### src/rtl/tanh_act_if.sv
// Request/response bundle between NREQ activation requesters and the shared tanh unit.
interface tanh_act_if #(
  parameter int NREQ = 4,
  parameter int ID_W = 2
);
  logic [NREQ-1:0]   req_valid;
  logic [4*NREQ-1:0] req_data;
  logic [NREQ-1:0]   req_ready;
  logic              rsp_valid;
  logic [3:0]        rsp_data;
  logic [ID_W-1:0]   rsp_id;
  logic              rsp_ready;
  logic              busy;

  modport master (
    output req_valid, req_data, rsp_ready,
    input  req_ready, rsp_valid, rsp_data, rsp_id, busy
  );

  modport slave (
    input  req_valid, req_data, rsp_ready,
    output req_ready, rsp_valid, rsp_data, rsp_id, busy
  );
endinterface

### src/rtl/tanh_act_arbiter.sv
// Shares one 4-bit approximate tanh datapath among NREQ requesters through a 2-stage pipeline.
// Define TANH_ARB_FIXED_PRIO_EN for lowest-index-wins arbitration instead of round-robin.
module tanh_act_arbiter #(
  parameter int NREQ = 4,
  parameter int ID_W = 2
) (
  input logic       clk,
  input logic       rst,
  tanh_act_if.slave bus
);
  localparam int DATA_W = 4;

  logic              vld_p1, vld_p2;
  logic [DATA_W-1:0] op_p1, y_p2;
  logic [ID_W-1:0]   id_p1, id_p2;

  logic              s1_free, s2_free;
  logic              gnt_any, take;
  logic [ID_W-1:0]   gnt_idx;
  logic [NREQ-1:0]   gnt_vec;
  logic [DATA_W-1:0] gnt_data;

  function automatic logic [DATA_W-1:0] tanh_approx(input logic [DATA_W-1:0] x);
    logic t;
    t = x[3] & x[2] & ~x[1] & ~x[0];
    return {x[1] ^ t, x[1] ^ t, x[0], x[0]};
  endfunction

  assign s2_free = !vld_p2 || bus.rsp_ready;
  assign s1_free = !vld_p1 || s2_free;

`ifdef TANH_ARB_FIXED_PRIO_EN
  always_comb begin
    gnt_any = 1'b0;
    gnt_idx = '0;
    for (int k = NREQ - 1; k >= 0; k--) begin
      if (bus.req_valid[k]) begin
        gnt_any = 1'b1;
        gnt_idx = ID_W'(k);
      end
    end
  end
`else
  logic [ID_W-1:0] ptr;
  logic [ID_W:0]   cand;

  // Scan offsets from the far end so the nearest valid requester after ptr wins.
  always_comb begin
    gnt_any = 1'b0;
    gnt_idx = '0;
    cand    = '0;
    for (int k = NREQ - 1; k >= 0; k--) begin
      cand = {1'b0, ptr} + (ID_W+1)'(k);
      if (cand >= (ID_W+1)'(NREQ)) cand = cand - (ID_W+1)'(NREQ);
      if (bus.req_valid[cand[ID_W-1:0]]) begin
        gnt_any = 1'b1;
        gnt_idx = cand[ID_W-1:0];
      end
    end
  end

  always_ff @(posedge clk or posedge rst) begin
    if (rst) begin
      ptr <= '0;
    end else if (take) begin
      ptr <= (gnt_idx == ID_W'(NREQ - 1)) ? '0 : gnt_idx + ID_W'(1);
    end
  end
`endif

  // Grant is suppressed while reset is asserted so req_ready reads 0 immediately.
  always_comb begin
    gnt_vec = '0;
    if (!rst && s1_free && gnt_any) gnt_vec[gnt_idx] = 1'b1;
  end

  assign take     = |gnt_vec;
  assign gnt_data = bus.req_data[int'(gnt_idx)*DATA_W +: DATA_W];

  // ---- p0 -> p1: issue register ----
  always_ff @(posedge clk) begin
    if (take) begin
      op_p1 <= gnt_data;
      id_p1 <= gnt_idx;
    end
  end

  // ---- p1 -> p2: tanh evaluated on the way into the result register ----
  always_ff @(posedge clk or posedge rst) begin
    if (rst) begin
      vld_p1 <= 1'b0;
      vld_p2 <= 1'b0;
      y_p2   <= '0;
      id_p2  <= '0;
    end else begin
      if (s1_free) vld_p1 <= take;
      if (s2_free) begin
        vld_p2 <= vld_p1;
        if (vld_p1) begin
          y_p2  <= tanh_approx(op_p1);
          id_p2 <= id_p1;
        end
      end
    end
  end

  assign bus.req_ready = gnt_vec;
  assign bus.rsp_valid = vld_p2;
  assign bus.rsp_data  = y_p2;
  assign bus.rsp_id    = id_p2;
  assign bus.busy      = vld_p1 | vld_p2;
endmodule

### src/flat_wrapper.sv
// flat-port wrapper written by rule: the top's interface ports become plain ports
module tanh_act_arbiter_flat 
#(
  parameter int NREQ = 4,
  parameter int ID_W = 2
)
  (clk, rst, bus_req_valid, bus_req_data, bus_rsp_ready, bus_req_ready, bus_rsp_valid, bus_rsp_data, bus_rsp_id, bus_busy);
  tanh_act_if #(.NREQ(NREQ), .ID_W(ID_W)) bus_i ();
  input logic clk;
  input logic rst;
  input wire logic [$bits(bus_i.req_valid)-1:0] bus_req_valid;
  input wire logic [$bits(bus_i.req_data)-1:0] bus_req_data;
  input wire logic [$bits(bus_i.rsp_ready)-1:0] bus_rsp_ready;
  output wire logic [$bits(bus_i.req_ready)-1:0] bus_req_ready;
  output wire logic [$bits(bus_i.rsp_valid)-1:0] bus_rsp_valid;
  output wire logic [$bits(bus_i.rsp_data)-1:0] bus_rsp_data;
  output wire logic [$bits(bus_i.rsp_id)-1:0] bus_rsp_id;
  output wire logic [$bits(bus_i.busy)-1:0] bus_busy;
  assign bus_i.req_valid = bus_req_valid;
  assign bus_i.req_data = bus_req_data;
  assign bus_i.rsp_ready = bus_rsp_ready;
  assign bus_req_ready = bus_i.req_ready;
  assign bus_rsp_valid = bus_i.rsp_valid;
  assign bus_rsp_data = bus_i.rsp_data;
  assign bus_rsp_id = bus_i.rsp_id;
  assign bus_busy = bus_i.busy;
  tanh_act_arbiter #(.NREQ(NREQ), .ID_W(ID_W)) u_core (.clk(clk), .rst(rst), .bus(bus_i));
endmodule
### config.mk
export PLATFORM = asap7
export DESIGN_NAME = tanh_act_arbiter_flat
export DESIGN_NICKNAME = d
export VERILOG_FILES = /design/src/rtl/tanh_act_if.sv /design/src/rtl/tanh_act_arbiter.sv /design/src/flat_wrapper.sv
export SDC_FILE = /design/constraint.sdc
export NUM_CORES = 1
export LEC_CHECK = 0
export BUFFER_PORTS_ARGS = -buffer_cell BUFx2_ASAP7_75t_R
export CAP_MARGIN = 40
export CORE_UTILIZATION = 32
export CORNER = TC
export DETAILED_ROUTE_END_ITERATION = 10
export SLEW_MARGIN = 20
export SYNTH_ARGS = -nofsm -noshare
export SYNTH_HDL_FRONTEND = slang
export SYNTH_SLANG_ARGS = --single-unit
export TNS_END_PERCENT = 50
### constraint.sdc
# times in ps, capacitances in fF
create_clock -name clk -period 240 [get_ports clk]
set_input_delay 60 -clock clk [delete_from_list [all_inputs] [get_ports clk]]
set_output_delay 60 -clock clk [all_outputs]
set_load 10 [all_outputs]
### asap7_excerpts/config.mk
# Some lines of asap7/config.mk
# The design's config.mk overrides what is set with ?=.
export DONT_USE_CELLS          = *x1p*_ASAP7* *xp*_ASAP7*
export DONT_USE_CELLS          += SDF* ICG*
export IO_PLACER_H             ?= M4
export IO_PLACER_V             ?= M5
export PLACE_DENSITY ?= 0.60
export MIN_ROUTING_LAYER       ?= M2
export MIN_CLK_ROUTING_LAYER   ?= M4
export MAX_ROUTING_LAYER       ?= M7
### asap7_excerpts/tech.lef
# Some lines of asap7/lef/asap7_tech_1x_201209.lef
LAYER M2
  TYPE ROUTING ;
  DIRECTION HORIZONTAL ;
  WIDTH 0.018 ;
  PITCH 0.045 0.036 ;
END M2
LAYER M3
  TYPE ROUTING ;
  DIRECTION VERTICAL ;
  PITCH 0.036 ;
  WIDTH 0.018 ;
END M3
LAYER M4
  TYPE ROUTING ;
  DIRECTION HORIZONTAL ;
  PITCH 0.048 ;
  WIDTH 0.024 ;
END M4
LAYER M5
  TYPE ROUTING ;
  DIRECTION VERTICAL ;
  PITCH 0.048 ;
  WIDTH 0.024 ;
END M5
LAYER M6
  TYPE ROUTING ;
  DIRECTION HORIZONTAL ;
  PITCH 0.064 ;
  WIDTH 0.032 ;
END M6
LAYER M7
  TYPE ROUTING ;
  DIRECTION VERTICAL ;
  PITCH 0.064 ;
  WIDTH 0.032 ;
  TYPE ROUTING ;
  DIRECTION VERTICAL ;
END M7
# Some lines of asap7/lef/asap7sc7p5t_28_R_1x_220121a.lef
SITE asap7sc7p5t
  CLASS CORE ;
  SIZE 0.054 BY 0.270 ;
END asap7sc7p5t
### asap7_excerpts/setRC.tcl
# Some lines of asap7/setRC.tcl
# Resistance in kohm and capacitance in fF, per um of wire. Final timing uses extracted values instead.
set_layer_rc -layer M2 -resistance 4.62311E-02 -capacitance 1.84542E-01
set_layer_rc -layer M3 -resistance 3.63251E-02 -capacitance 1.53955E-01
set_layer_rc -layer M4 -resistance 2.03083E-02 -capacitance 1.89434E-01
set_layer_rc -layer M5 -resistance 1.93005E-02 -capacitance 1.71593E-01
set_layer_rc -layer M6 -resistance 1.18619E-02 -capacitance 1.76146E-01
set_layer_rc -layer M7 -resistance 1.25311E-02 -capacitance 1.47030E-01
set_wire_rc -signal -resistance 3.23151E-02 -capacitance 1.73323E-01
set_wire_rc -clock -resistance 5.13971E-02 -capacitance 1.44549E-01
### asap7_excerpts/cells.lib
/* An excerpt, not the whole library; the values are those that the flow read. Cells: for some kinds
   of gate, the type with the most total area after synthesis (run 1). Some cells of the worst setup
   path after layout (run 1) are included. Some of that path's arcs have their delay table, with
   only the index points near the path's slews and loads. Where several tables fit an arc's edges,
   the slowest sets its delay; tables that set no delay on this path are left out. All files have
   the units and conditions of the first. Other cells, attributes and tables are omitted. */
/* asap7/lib/NLDM/asap7sc7p5t_AO_RVT_TT_nldm_211120.lib.gz */
library (asap7sc7p5t_AO_RVT_TT_nldm_211120) {
  delay_model : table_lookup;
  capacitive_load_unit (1,ff);
  leakage_power_unit : "1pW";
  time_unit : "1ps";
  voltage_unit : "1V";
  input_threshold_pct_fall : 50;
  input_threshold_pct_rise : 50;
  nom_temperature : 25;
  nom_voltage : 0.7;
  output_threshold_pct_fall : 50;
  output_threshold_pct_rise : 50;
  slew_lower_threshold_pct_fall : 10;
  slew_lower_threshold_pct_rise : 10;
  slew_upper_threshold_pct_fall : 90;
  slew_upper_threshold_pct_rise : 90;
  operating_conditions (PVT_0P7V_25C) {
    process : 1;
    temperature : 25;
    voltage : 0.7;
  }
  lu_table_template (delay_template_7x7_x1) {
    variable_1 : input_net_transition;
    variable_2 : total_output_net_capacitance;
  }
  cell (AO21x1_ASAP7_75t_R) {
    area : 0.08748;
    pin (Y) {
      direction : output;
      function : "(A1 * A2) + (B)";
      timing () {
        related_pin : "B";
        timing_sense : positive_unate;
        timing_type : combinational;
        when : "(!A1 * A2)";
        cell_fall (delay_template_7x7_x1) {
          index_1 ("5, 10");
          index_2 ("0.72, 1.44, 2.88");
          values ( \
            "20.81, 23.8612, 29.1279", \
            "22.0584, 25.1099, 30.3734" \
          );
        }
      }
    }
    pin (A1) {
      direction : input;
      capacitance : 0.556025;
    }
    pin (A2) {
      direction : input;
      capacitance : 0.57002;
    }
    pin (B) {
      direction : input;
      capacitance : 0.570737;
    }
  }
}
/* asap7/lib/NLDM/asap7sc7p5t_INVBUF_RVT_TT_nldm_220122.lib.gz */
library (asap7sc7p5t_INVBUF_RVT_TT_nldm_211120) {
  lu_table_template (delay_template_7x7_x1) {
    variable_1 : input_net_transition;
    variable_2 : total_output_net_capacitance;
  }
  cell (BUFx12f_ASAP7_75t_R) {
    area : 0.26244;
    pin (Y) {
      direction : output;
      function : "A";
      timing () {
        related_pin : "A";
        timing_sense : positive_unate;
        timing_type : combinational;
        cell_fall (delay_template_7x7_x1) {
          index_1 ("5, 10, 20");
          index_2 ("5.76, 11.52, 23.04");
          values ( \
            "16.2531, 18.6136, 22.5512", \
            "18.1214, 20.4883, 24.4453", \
            "21.6225, 23.9807, 27.9103" \
          );
        }
      }
    }
    pin (A) {
      direction : input;
      capacitance : 2.34288;
    }
  }
  cell (INVx1_ASAP7_75t_R) {
    area : 0.04374;
    leakage_power () {
      value : 51.1588;
    }
    pin (Y) {
      direction : output;
      function : "!A";
    }
    pin (A) {
      direction : input;
      capacitance : 0.619928;
    }
  }
}
/* asap7/lib/NLDM/asap7sc7p5t_SEQ_RVT_TT_nldm_220123.lib */
library (asap7sc7p5t_SEQ_RVT_TT_nldm_220123) {
  lu_table_template (delay_template_7x7) {
    variable_1 : input_net_transition;
    variable_2 : total_output_net_capacitance;
  }
  cell (DFFASRHQNx1_ASAP7_75t_R) {
    area : 0.37908;
    leakage_power () {
      value : 288.555;
    }
    pin (QN) {
      direction : output;
      function : "IQN";
      timing () {
        related_pin : "CLK";
        timing_sense : non_unate;
        timing_type : rising_edge;
        cell_fall (delay_template_7x7) {
          index_1 ("20, 40");
          index_2 ("2.88, 5.76");
          values ( \
            "72.3062, 85.7377", \
            "77.9739, 91.4094" \
          );
        }
      }
    }
    pin (CLK) {
      direction : input;
      capacitance : 0.462899;
    }
    pin (D) {
      direction : input;
      capacitance : 0.561679;
    }
    pin (RESETN) {
      direction : input;
      capacitance : 0.73979;
    }
    pin (SETN) {
      direction : input;
      capacitance : 1.07945;
    }
    ff (IQN,IQNN) {
      clear : "!SETN";
      clocked_on : "CLK";
      next_state : "!D";
      preset : "!RESETN";
    }
  }
}
/* asap7/lib/NLDM/asap7sc7p5t_SIMPLE_RVT_TT_nldm_211120.lib.gz */
library (asap7sc7p5t_SIMPLE_RVT_TT_nldm_211120) {
  lu_table_template (delay_template_7x7_x1) {
    variable_1 : input_net_transition;
    variable_2 : total_output_net_capacitance;
  }
  cell (AND2x2_ASAP7_75t_R) {
    area : 0.08748;
    pin (Y) {
      direction : output;
      function : "(A * B)";
      timing () {
        related_pin : "B";
        timing_sense : positive_unate;
        timing_type : combinational;
        cell_fall (delay_template_7x7_x1) {
          index_1 ("20, 40, 80, 160");
          index_2 ("1.44, 2.88");
          values ( \
            "24.3725, 27.4639", \
            "30.8326, 34.0313", \
            "39.9316, 43.3393", \
            "52.7046, 56.5145" \
          );
        }
      }
    }
    pin (A) {
      direction : input;
      capacitance : 0.483326;
    }
    pin (B) {
      direction : input;
      capacitance : 0.526322;
    }
  }
  cell (AND3x4_ASAP7_75t_R) {
    area : 0.20412;
    pin (Y) {
      direction : output;
      function : "(A * B * C)";
      timing () {
        related_pin : "A";
        timing_sense : positive_unate;
        timing_type : combinational;
        cell_fall (delay_template_7x7_x1) {
          index_1 ("20, 40");
          index_2 ("2.88, 5.76");
          values ( \
            "28.7844, 32.2055", \
            "35.8432, 39.2491" \
          );
        }
      }
    }
    pin (A) {
      direction : input;
      capacitance : 0.994911;
    }
    pin (B) {
      direction : input;
      capacitance : 0.952843;
    }
    pin (C) {
      direction : input;
      capacitance : 0.984791;
    }
  }
  cell (NAND2x1_ASAP7_75t_R) {
    area : 0.08748;
    leakage_power () {
      value : 91.2355;
    }
    pin (Y) {
      direction : output;
      function : "(!A) + (!B)";
    }
    pin (A) {
      direction : input;
      capacitance : 0.990183;
    }
    pin (B) {
      direction : input;
      capacitance : 0.990331;
    }
  }
}
# Use of the excerpt's cells after synthesis (run 1)
[synth_cells_by_type]
columns = ["lib_cell", "n", "total_area_um2"]
rows = [
  ["DFFASRHQNx1", 8, 3.033],
  ["NAND2x1", 11, 0.962],
  ["INVx1", 16, 0.700],
  ["AND2x2", 6, 0.525],
  ["AO21x1", 4, 0.350],
  ["types not in the excerpt (21)", 55, 6.867],
  ["total", 100, 12.437],
]

# Slew, load and delay along the final worst setup path (run 1)
# Loads are pin plus wire capacitance. Wire resistance can move a delay away from a plain table lookup.
[layout_path_start]
path_kind = "flip-flop to output port"
launch_clk_at_ps = 41.9
[layout_arcs]
columns = ["lib_cell", "arc", "edges", "input_wire_delay_ps", "input_transition_ps", "fanout", "load_cap_fF", "cell_delay_ps"]
rows = [
  ["DFFASRHQNx1", "CLK -> QN", "rise -> fall", 0.0, 25.7, 4, 3.52, 76.7],
  ["AND2x2", "B -> Y", "fall -> fall", 0.5, 43.6, 1, 0.61, 29.8],
  ["AO21x1", "B -> Y", "fall -> fall", 0.0, 8.3, 3, 2.05, 26.8],
  ["AO221x2", "A1 -> Y", "fall -> fall", 0.2, 19.0, 3, 3.03, 42.9],
  ["AND3x4", "A -> Y", "fall -> fall", 0.2, 20.3, 1, 2.44, 28.3],
  ["BUFx12f", "A -> Y", "fall -> fall", 0.2, 11.3, 1, 10.15, 19.9],
]
[layout_capture]
arrival_ps = 268.4
required_ps = 180.0
slack_ps = -88.4

==> load_flow_metrics.sql, run 1 <==
INSERT INTO impl_metrics (metric_group, metric, value, unit) VALUES
('sta', 'period_minus_slack', '328', 'ps'),
('drt', 'num_vias', '1055', ''),
('sta', 'finalWorstSetupSlack', '-88.4', 'ps'),
('drt', 'dr.pass1.iters', '3', ''),
('critical_path', 'crit_path_dat', '268', 'ps'),
('critical_path', 'crit_path_end_kind', 'primary output', ''),
('drt', 'final_antenna_net_count', '0', ''),
('yosys', 'synth.cell_area', '12.4', 'um^2'),
('final_layout', 'finish.cell_count_without_fillers', '202', ''),
('drt', 'wire_per_inst', '1.32', 'um'),
('final_layout', 'highest_count_cells_in_the_layout_ignoring_fill_and_taps', 'BUFx2, INVx1, BUFx3', ''),
('drt', 'via_density_per_instance', '5.22', ''),
('final_layout', 'flow.area_growth_from_synthesis', '59.1', '%'),
('power_and_ir_drop', 'cellLeakagePower', '17.1', 'nW'),
('place', 'gpl.final_weighted_congestion', '0.473', ''),
('status', 'outcome', 'finished with violations', ''),
('critical_path', 'crit_path_max_fanout', '4', ''),
('place', 'hpwlAfterDp', '235', 'um'),
('critical_path', 'cp_slowest_cell', 'DFFASRHQNx1', ''),
('clock_network', 'tritoncts_sink_count', '14', ''),
('die', 'ios', '35', ''),
('power_and_ir_drop', 'power.density_cell_area', '21800', 'nW/um^2'),
('drt', 'drt_iter0_drc', '38', ''),
('clock_network', 'cts-root-to-sink-buffers', '2', ''),
('power_and_ir_drop', 'vdd_drop_max', '5.41', 'mV'),
('drt', 'detail_route.wirelength', '267', 'um'),
('yosys', 'yosysUniqueCellTypes', '26', ''),
('yosys', 'ys_ff_latch', '14', ''),
('yosys', 'yosysSeqAreaShare', '38.5', '%'),
('die', 'width_of_the_die', '8.23', 'um'),
('yosys', 'synth.avg_cell_area', '0.124', 'um^2'),
('sta', 'fin_worst_skew', '3.00', 'ps'),
('job', 'max_cap_viol_count', '0', ''),
('worst_hold_path', 'worstHoldPathType', 'in2async', ''),
('grt', 'grt.total_usage', '5.38', '%'),
('critical_path', 'critPathBufInv', '1', ''),
('yosys', 'syn-instance-count', '100', ''),
('die', 'coreArea', '36.6', 'um^2'),
('sta', 'highest_clock_rate', '3040', 'MHz'),
('critical_path', 'cpPeakStageDelay', '77', 'ps'),
('sta', 'final-max-slew-violation-count', '0', ''),
('final_layout', 'layout.cells.most_common', 'BUFx2', ''),
('final_layout', 'drive_above_1_share', '54.4', '%'),
('critical_path', 'crit_type', 'reg2out', ''),
('clock_network', 'clock_tree_root_driver_cell', 'BUFx2', ''),
('critical_path', 'startpoint_type', 'register', ''),
('sta', 'max_slew_margin', '79.0', '%'),
('sta', 'finalCritPeriodShare', '137', '%'),
('yosys', 'synth_flop_cell', 'DFFASRHQNx1', ''),
('clock_network', 'worst_skew_pair.late_latency', '42', 'ps'),
('clock_network', 'cts_inserted_buffers', '3', ''),
('grt', 'first_global_vias', '1134', ''),
('yosys', 'yosysWarningCount', '1', ''),
('drt', 'drc', '0', ''),
('sta', 'setup_viol', '11', ''),
('clock_network', 'clk_pin_slew_worst_paths', '26', 'ps'),
('die', 'core.rowCount', '22', ''),
('grt', 'grt_pass1_wl', '463', 'um'),
('critical_path', 'cp.required', '180', 'ps'),
('sta', 'grt_setup_unrepaired', 'true', ''),
('yosys', 'async_flop_share', '57.1', '%'),
('critical_path', 'regToRegStartpoint', 'u_core.ptr[1]', ''),
('clock_network', 'tritoncts', 'done', ''),
('die', 'design.die.area', '67.8', 'um^2'),
('status', 'failed_checks', 'negative setup slack', ''),
('clock_network', 'htree_num_levels', '1', ''),
('critical_path', 'cpLargestDelayFamily', 'flip-flops', ''),
('final_layout', 'fill_cells', '195', ''),
('grt', 'grt_start_max_net_pins', '9', ''),
('sta', 'max_slew.worst_pin.slew', '67.2', 'ps'),
('critical_path', 'setup.worst_path.start', 'u_core.ptr[1]', ''),
('die', 'initial_utilization', '34.0', '%'),
('die', 'floorplan.die.height', '8.23', 'um'),
('critical_path', 'cp_cell_instances', 'AND2x2, AO21x1, AO221x2, AND3x4, BUFx12f', ''),
('grt', 'global_route_congestion_overflow_total', '0', ''),
('place', 'dp_cells', '193', ''),
('final_layout', 'final_net_count', '182', ''),
('place', 'portBuffers', '34', ''),
('final_layout', 'insertedDiodeCount', '0', ''),
('power_and_ir_drop', 'finalPower', '0.000431', 'W'),
('sta', 'report.final.hold_viol_count', '0', '');
-- report_power, final --
part / leakage, nW / switching (W) / internal [W]
logic: 13.9 / 0.000149 / 0.000115
registers: 2.88 / 0.0000158 / 0.000109
clock network: 0.341 / 0.0000223 / 0.0000204
total: 17.1 / 0.000187 / 0.000244
-- logic make-up after synthesis --
group                  Yosys count  synth area share [%]
AND/OR/NAND/NOR                 34                  24.0
flip-flops                      14                  38.5
buffers and inverters           22                  9.03
AO/OA/AOI/OAI                   29                  28.1
other                            1                 0.352
-- cell type report --
type,count,area (um^2),share of cell area [%]
clock buffers,4,0.335,1.69
inverters,17,0.773,3.91
multi-input cells,63,7.13,36.0
flip-flops and latches,14,4.78,24.2
well taps,44,1.28,6.48
tie cells,8,0.350,1.77
repair buffers,52,5.13,25.9
-- path summary, 6_finish.rpt --
| check | end | slack, ps | cells after the start |
|---|---|---|---|
| setup / recovery | bus_req_ready[2] | -88 | 5 |
| hold / removal | u_core.bus.rsp_valid | 28 | 2 |
| setup reg to reg | u_core.op_p1[3] | -54 | 8 |
| hold reg to reg | u_core.op_p1[1] | 52 | 1 |
| max in group asynchronous | u_core.bus.rsp_id[1] | 191 | 2 |
| min in group clk | u_core.op_p1[1] | 52 | 1 |
-- synth_stat cells (4+ instances only) --
library cell  count  area, um^2
INVx1            16       0.700
NAND2x1          11       0.962
DFFASRHQNx1       8        3.03
NOR2x1            7       0.612
AND2x2            6       0.525
DFFHQNx1          6        1.75
OA21x2            6       0.612
BUFx2             5       0.365
AND3x1            4       0.350
AO21x1            4       0.350
AOI21x1           4       0.467
OR3x1             4       0.350
-- sequential cells by signal, indices dropped and copies added, names as in the netlist --
register	cells
u_core.id_p1	2
u_core.ptr	2
u_core.vld_p1	1
u_core.bus.rsp_id	2
u_core.bus.rsp_data	2
u_core.bus.rsp_valid	1
u_core.op_p1	4
-- layer usage --
metal  up-vias  GRT usage, %  routed length [um]
M6           0             0                   0
M5           0          3.93                  28
M2         530          10.5                  95
M4          23          1.66                  21
M1         446             -                   -
M3          56          10.5                 122
M7           -             0                   0
-- stage by stage --
stage	setup TNS, ps	utilization [%]	worst slack (ps)	hold WS, ps	cell area [um^2]
after floorplan	-262	-	-41.4	50.6	13.3
after global placement	-499	48.5	-58.3	52.2	17.7
after detailed placement	-522	48.5	-60.0	53.3	17.7
after CTS	-629	53.6	-88.7	28.5	19.6
after global routing	-741	54.1	-95.7	28.8	19.8
final	-626	54.1	-88.4	27.5	19.8
-- repair_timing --
| action | 4_1_cts | 5_1_grt |
|---|---|---|
| gates resized for setup | 27 | 3 |
| setup buffers | 5 | 0 |
| setup endpoints to repair | 13 | 13 |
| hold buffers | 0 | 0 |
| pin swaps | 10 | 5 |
| cloned | 0 | 0 |
No activity file was read; power rests on OpenSTA's default activity.
==> run 2: changes to the inputs <==
- BUFFER_PORTS_ARGS: -buffer_cell BUFx2_ASAP7_75t_R -> -buffer_cell BUFx3_ASAP7_75t_R
- REMOVE_ABC_BUFFERS: unset -> 1
==> load_flow_metrics.sql, run 2 (synthesized netlist as in run 1, its figures left out) <==
INSERT INTO impl_metrics (metric_group, metric, value, unit) VALUES
('status', 'outcome', 'finished with violations', ''),
('status', 'failed_checks', 'negative setup slack', ''),
('power_and_ir_drop', 'power.density_cell_area', '22200', 'nW/um^2'),
('drt', 'm3_wirelength', '130', 'um'),
('grt', 'grt_pass1_wl', '442', 'um'),
('grt', 'grt.total_usage', '5.28', '%'),
('sta', 'highest_clock_rate', '3110', 'MHz'),
('drt', 'dr.pass1.iters', '2', ''),
('worst_hold_path', 'worstHoldPathType', 'in2async', ''),
('critical_path', 'cpLargestDelayFamily', 'buffers and inverters', ''),
('sta', 'finalCritPeriodShare', '134', '%'),
('grt', 'grt_start_max_net_pins', '9', ''),
('final_layout', 'largest_register_ff_count', '4', ''),
('final_layout', 'final_net_count', '184', ''),
('sta', 'fin_worst_skew', '2.83', 'ps'),
('die', 'coreArea', '36.6', 'um^2'),
('final_layout', 'fill_cells', '211', ''),
('clock_network', 'cts_inserted_buffers', '3', ''),
('place', 'gpl.final_weighted_congestion', '0.465', ''),
('drt', 'num_vias', '1079', ''),
('clock_network', 'worst_skew_pair.late_latency', '43', 'ps'),
('clock_network', 'clock_tree_root_driver_cell', 'BUFx2', ''),
('critical_path', 'cp_cell_instances', 'INVx1, BUFx3, OA22x2, BUFx6f, AND3x1, BUFx6f', ''),
('critical_path', 'cp.required', '180', 'ps'),
('grt', 'global_route_congestion_overflow_total', '0', ''),
('critical_path', 'setup.worst_path.start', 'u_core.ptr[1]', ''),
('job', 'max_cap_viol_count', '0', ''),
('sta', 'setup_viol', '9', ''),
('critical_path', 'crit_path_end_kind', 'primary output', ''),
('critical_path', 'cpPeakStageDelay', '73', 'ps'),
('clock_network', 'cts-root-to-sink-buffers', '2', ''),
('final_layout', 'largest-register', 'u_core.op_p1', ''),
('drt', 'wire_per_inst', '1.35', 'um'),
('grt', 'first_global_vias', '1092', ''),
('power_and_ir_drop', 'cellLeakagePower', '15.8', 'nW'),
('final_layout', 'flow.area_growth_from_synthesis', '54.3', '%'),
('critical_path', 'crit_type', 'reg2out', ''),
('die', 'core.rowCount', '22', ''),
('final_layout', 'finish.instance_area', '19.2', 'um^2'),
('critical_path', 'r2r_end', 'u_core.op_p1[0]', ''),
('clock_network', 'clk_pin_slew_worst_paths', '27', 'ps'),
('sta', 'max_slew_margin', '77.3', '%'),
('final_layout', 'layout.cells.most_common', 'BUFx3', ''),
('sta', 'final-max-slew-violation-count', '0', ''),
('clock_network', 'holdBufCountCts', '0', ''),
('die', 'design.die.area', '67.8', 'um^2'),
('critical_path', 'crit_path_max_fanout', '4', ''),
('place', 'hpwlAfterDp', '239', 'um'),
('critical_path', 'crit_path_dat', '262', 'ps'),
('sta', 'max_slew.worst_pin.slew', '72.5', 'ps'),
('place', 'portBuffers', '34', ''),
('drt', 'final_antenna_net_count', '0', ''),
('drt', 'via_density_per_instance', '5.29', ''),
('critical_path', 'regToRegSetupSlack', '-46', 'ps'),
('sta', 'report.final.hold_viol_count', '0', ''),
('drt', 'drt_iter0_drc', '8', ''),
('sta', 'grt_setup_unrepaired', 'true', ''),
('place', 'placed_cell_area', '18.0', 'um^2'),
('power_and_ir_drop', 'vdd_drop_max', '4.74', 'mV'),
('die', 'floorplan.die.height', '8.23', 'um'),
('die', 'initial_utilization', '34.0', '%'),
('critical_path', 'path_common_cell', 'BUFx6f', ''),
('drt', 'drc', '0', ''),
('clock_network', 'tritoncts_sink_count', '14', ''),
('place', 'dp_slack', '-50.5', 'ps'),
('die', 'ios', '35', ''),
('drt', 'm2_length', '95', 'um'),
('final_layout', 'highest_count_cells_in_the_layout_ignoring_fill_and_taps', 'BUFx3, INVx1, NAND2x1', ''),
('clock_network', 'tritoncts', 'done', ''),
('sta', 'finalWorstSetupSlack', '-82.0', 'ps'),
('die', 'width_of_the_die', '8.23', 'um'),
('sta', 'final.hold.worst_slack', '27.2', 'ps'),
('final_layout', 'insertedDiodeCount', '0', ''),
('clock_network', 'htree_num_levels', '1', ''),
('critical_path', 'regToRegStartpoint', 'u_core.ptr[1]', ''),
('drt', 'dr_wl_m4', '20', 'um'),
('final_layout', 'drive_above_1_share', '51.2', '%'),
('drt', 'detail_route.wirelength', '275', 'um'),
('critical_path', 'critPathBufInv', '4', ''),
('critical_path', 'worst-r2r-cell-count', '9', ''),
('critical_path', 'cp_slowest_cell', 'DFFASRHQNx1', ''),
('sta', 'period_minus_slack', '322', 'ps'),
('critical_path', 'startpoint_type', 'register', '');
-- run 2: cell types whose count changed in the layout (fill, tap and decap cells not counted), sizes merged --
cell,previous run,this run
BUF,56,58
-- run 2: area by class of cell --
cell class	count	area (um^2)	share of cell area, %
timing repair buffer	54	5.07	26.4
inverter	17	0.758	3.95
multi-input combinational	63	6.60	34.4
clock buffer	4	0.335	1.75
tap	44	1.28	6.69
tie	8	0.350	1.82
sequential	14	4.78	24.9
-- run 2: worst max path at each step --
stage	slack [ps]	end	cells past startpoint
6_report	-82	bus_req_ready[3]	6
5_1_grt	-90	bus_req_ready[3]	6
4_1_cts	-80	bus_req_ready[0]	5
3_5_place_dp	-50	bus_req_ready[3]	6
3_3_place_gp	-49	bus_req_ready[3]	6
2_1_floorplan	-54	bus_req_ready[3]	4
-- run 2: report_power, final --
group,switching (W),internal [W],total [W]
Sequential,0.0000148,0.000109,0.000123
Clock,0.0000233,0.0000205,0.0000438
Combinational,0.000145,0.000114,0.000258
Total,0.000183,0.000243,0.000426
-- run 2: metal layers --
layer	part of all wire [%]	vias up	GRT usage [%]
M1	-	450	-
M2	35	552	9.65
M3	47	53	10.8
M4	7.3	24	1.72
M5	10	0	3.80
M6	0	0	0
M7	0	-	0
-- run 2: stage by stage --
step	power [W]	setup TNS (ps)	std cells	utilization [%]
2_1_floorplan	0.000296	-270	102	-
3_3_place_gp	0.000366	-332	195	49.2
3_5_place_dp	0.000368	-354	195	49.2
4_1_cts	0.000427	-502	204	52.3
5_1_grt	0.000439	-598	204	52.5
6_report	0.000426	-518	204	52.5
-- run 2: what timing repair did --
action	in CTS	in global routing
setup buffers	5	0
cloned	0	0
pin swaps	6	0
setup endpoints to repair	9	12
gates resized for setup	10	2
==> run 3: changes to the inputs <==
- SKIP_LAST_GASP: unset -> 1
==> load_flow_metrics.sql, run 3 (synthesized netlist as in run 1, its figures left out) <==
INSERT INTO impl_metrics (metric_group, metric, value, unit) VALUES
('status', 'outcome', 'finished with violations', ''),
('status', 'failed_checks', 'negative setup slack', ''),
('drt', 'detail_route.wirelength', '273', 'um'),
('job', 'max_cap_viol_count', '0', ''),
('critical_path', 'crit_path_end_kind', 'primary output', ''),
('drt', 'm3_wirelength', '129', 'um'),
('die', 'width_of_the_die', '8.23', 'um'),
('clock_network', 'clk_pin_slew_worst_paths', '27', 'ps'),
('critical_path', 'setup.worst_path.start', 'u_core.ptr[1]', ''),
('sta', 'report.final.hold_viol_count', '0', ''),
('final_layout', 'largest_register_ff_count', '4', ''),
('power_and_ir_drop', 'power.density_cell_area', '22100', 'nW/um^2'),
('drt', 'm2_length', '94', 'um'),
('final_layout', 'finish.instance_area', '19.2', 'um^2'),
('final_layout', 'drive_above_1_share', '50.6', '%'),
('grt', 'global_route_congestion_overflow_total', '0', ''),
('final_layout', 'flow.area_growth_from_synthesis', '54.3', '%'),
('sta', 'setup_viol', '9', ''),
('sta', 'finalWorstSetupSlack', '-82.4', 'ps'),
('critical_path', 'cp.required', '180', 'ps'),
('sta', 'max_slew_margin', '77.4', '%'),
('clock_network', 'holdBufCountCts', '0', ''),
('clock_network', 'clock_tree_root_driver_cell', 'BUFx2', ''),
('critical_path', 'regToRegStartpoint', 'u_core.ptr[1]', ''),
('worst_hold_path', 'worstHoldPathType', 'in2async', ''),
('drt', 'num_vias', '1077', ''),
('die', 'ios', '35', ''),
('drt', 'drc', '0', ''),
('place', 'gpl.final_weighted_congestion', '0.465', ''),
('sta', 'grt_setup_unrepaired', 'true', ''),
('drt', 'drt_iter0_drc', '8', ''),
('critical_path', 'crit_path_dat', '262', 'ps'),
('final_layout', 'layout.cells.most_common', 'BUFx3', ''),
('critical_path', 'crit_path_max_fanout', '4', ''),
('clock_network', 'htree_num_levels', '1', ''),
('final_layout', 'finish.cell_count_without_fillers', '204', ''),
('clock_network', 'cts-root-to-sink-buffers', '2', ''),
('sta', 'highest_clock_rate', '3100', 'MHz'),
('power_and_ir_drop', 'cellLeakagePower', '16.0', 'nW'),
('clock_network', 'tritoncts', 'done', ''),
('clock_network', 'cts_inserted_buffers', '3', ''),
('final_layout', 'largest-register', 'u_core.op_p1', ''),
('place', 'dp_cells', '195', ''),
('clock_network', 'tritoncts_sink_count', '14', ''),
('sta', 'period_minus_slack', '322', 'ps'),
('final_layout', 'highest_count_cells_in_the_layout_ignoring_fill_and_taps', 'BUFx3, INVx1, NAND2x1', ''),
('final_layout', 'insertedDiodeCount', '0', ''),
('sta', 'fin_worst_skew', '2.82', 'ps'),
('sta', 'final-max-slew-violation-count', '0', ''),
('die', 'floorplan.die.height', '8.23', 'um'),
('power_and_ir_drop', 'vdd_drop_max', '4.81', 'mV'),
('die', 'core.rowCount', '22', ''),
('grt', 'grt_pass1_wl', '438', 'um'),
('clock_network', 'worst_skew_pair.late_latency', '43', 'ps'),
('drt', 'via_density_per_instance', '5.28', ''),
('drt', 'wire_per_inst', '1.34', 'um'),
('die', 'coreArea', '36.6', 'um^2'),
('die', 'design.die.area', '67.8', 'um^2'),
('critical_path', 'crit_type', 'reg2out', ''),
('grt', 'grt_start_max_net_pins', '9', ''),
('place', 'placed_cell_area', '18.0', 'um^2'),
('grt', 'grt.total_usage', '5.25', '%'),
('sta', 'max_slew.worst_pin.slew', '72.2', 'ps'),
('sta', 'finalCritPeriodShare', '134', '%'),
('place', 'hpwlAfterDp', '239', 'um'),
('die', 'initial_utilization', '34.0', '%'),
('drt', 'dr.pass1.iters', '3', ''),
('drt', 'dr_wl_m4', '22', 'um'),
('critical_path', 'startpoint_type', 'register', ''),
('place', 'portBuffers', '34', ''),
('drt', 'final_antenna_net_count', '0', ''),
('sta', 'final.hold.worst_slack', '26.9', 'ps'),
('final_layout', 'final_net_count', '184', ''),
('grt', 'first_global_vias', '1084', '');
## run 3: worst paths after layout
kind                                   endpoint  slack (ps)  cells past startpoint
max                            bus_req_ready[2]         -82                      5
min                        u_core.bus.rsp_valid          27                      2
max reg2reg                     u_core.op_p1[0]         -47                      9
min reg2reg                     u_core.op_p1[1]          51                      1
max in group asynchronous  u_core.bus.rsp_id[1]         192                      2
min in group clk                u_core.op_p1[1]          51                      1
## run 3: critical path, cell delays in order (launching register included)
cell,delay (ps)
DFFASRHQNx1,73
INVx1,24
AO21x1,27
AO221x2,41
AND3x1,30
BUFx6f,24
## run 3: report_power, final
part | total [W] | switching [W] | internal, W
clock network | 0.0000439 | 0.0000234 | 0.0000205
registers | 0.000123 | 0.0000148 | 0.000109
logic | 0.000257 | 0.000144 | 0.000114
## run 3: area by class of cell
| class | count | area (um^2) |
|---|---|---|
| clock buffer | 4 | 0.335 |
| fill | 207 | 17.4 |
| inverter | 17 | 0.758 |
| multi-input combinational | 63 | 6.55 |
| sequential | 14 | 4.78 |
| tap | 44 | 1.28 |
| tie | 8 | 0.350 |
| timing repair buffer | 54 | 5.13 |
## run 3: through the flow
stage          util, %  worst slack, ps  power (W)  TNS [ps]
6_report          52.5            -82.4   0.000425      -525
2_1_floorplan        -            -54.5   0.000296      -270
5_1_grt           52.5            -90.4   0.000438      -610
3_5_place_dp      49.2            -50.5   0.000368      -354
4_1_cts           52.0            -79.8   0.000424      -509
3_3_place_gp      49.2            -48.8   0.000366      -332
## run 3: timing repair
action                                  4_1_cts  5_1_grt
pin swaps                                     6        0
resized for setup                             8        2
setup buffers                                 5        0
endpoints found under the setup margin        9       12
## run 3: metal layers
layer / global-route usage, % / up-vias / part of all wire, %
M1: - / 450 / -
M2: 9.60 / 545 / 34
M3: 10.7 / 58 / 47
M4: 1.72 / 24 / 8.1
M5: 3.80 / 0 / 9.9
M6: 0 / 0 / 0
M7: 0 / - / 0
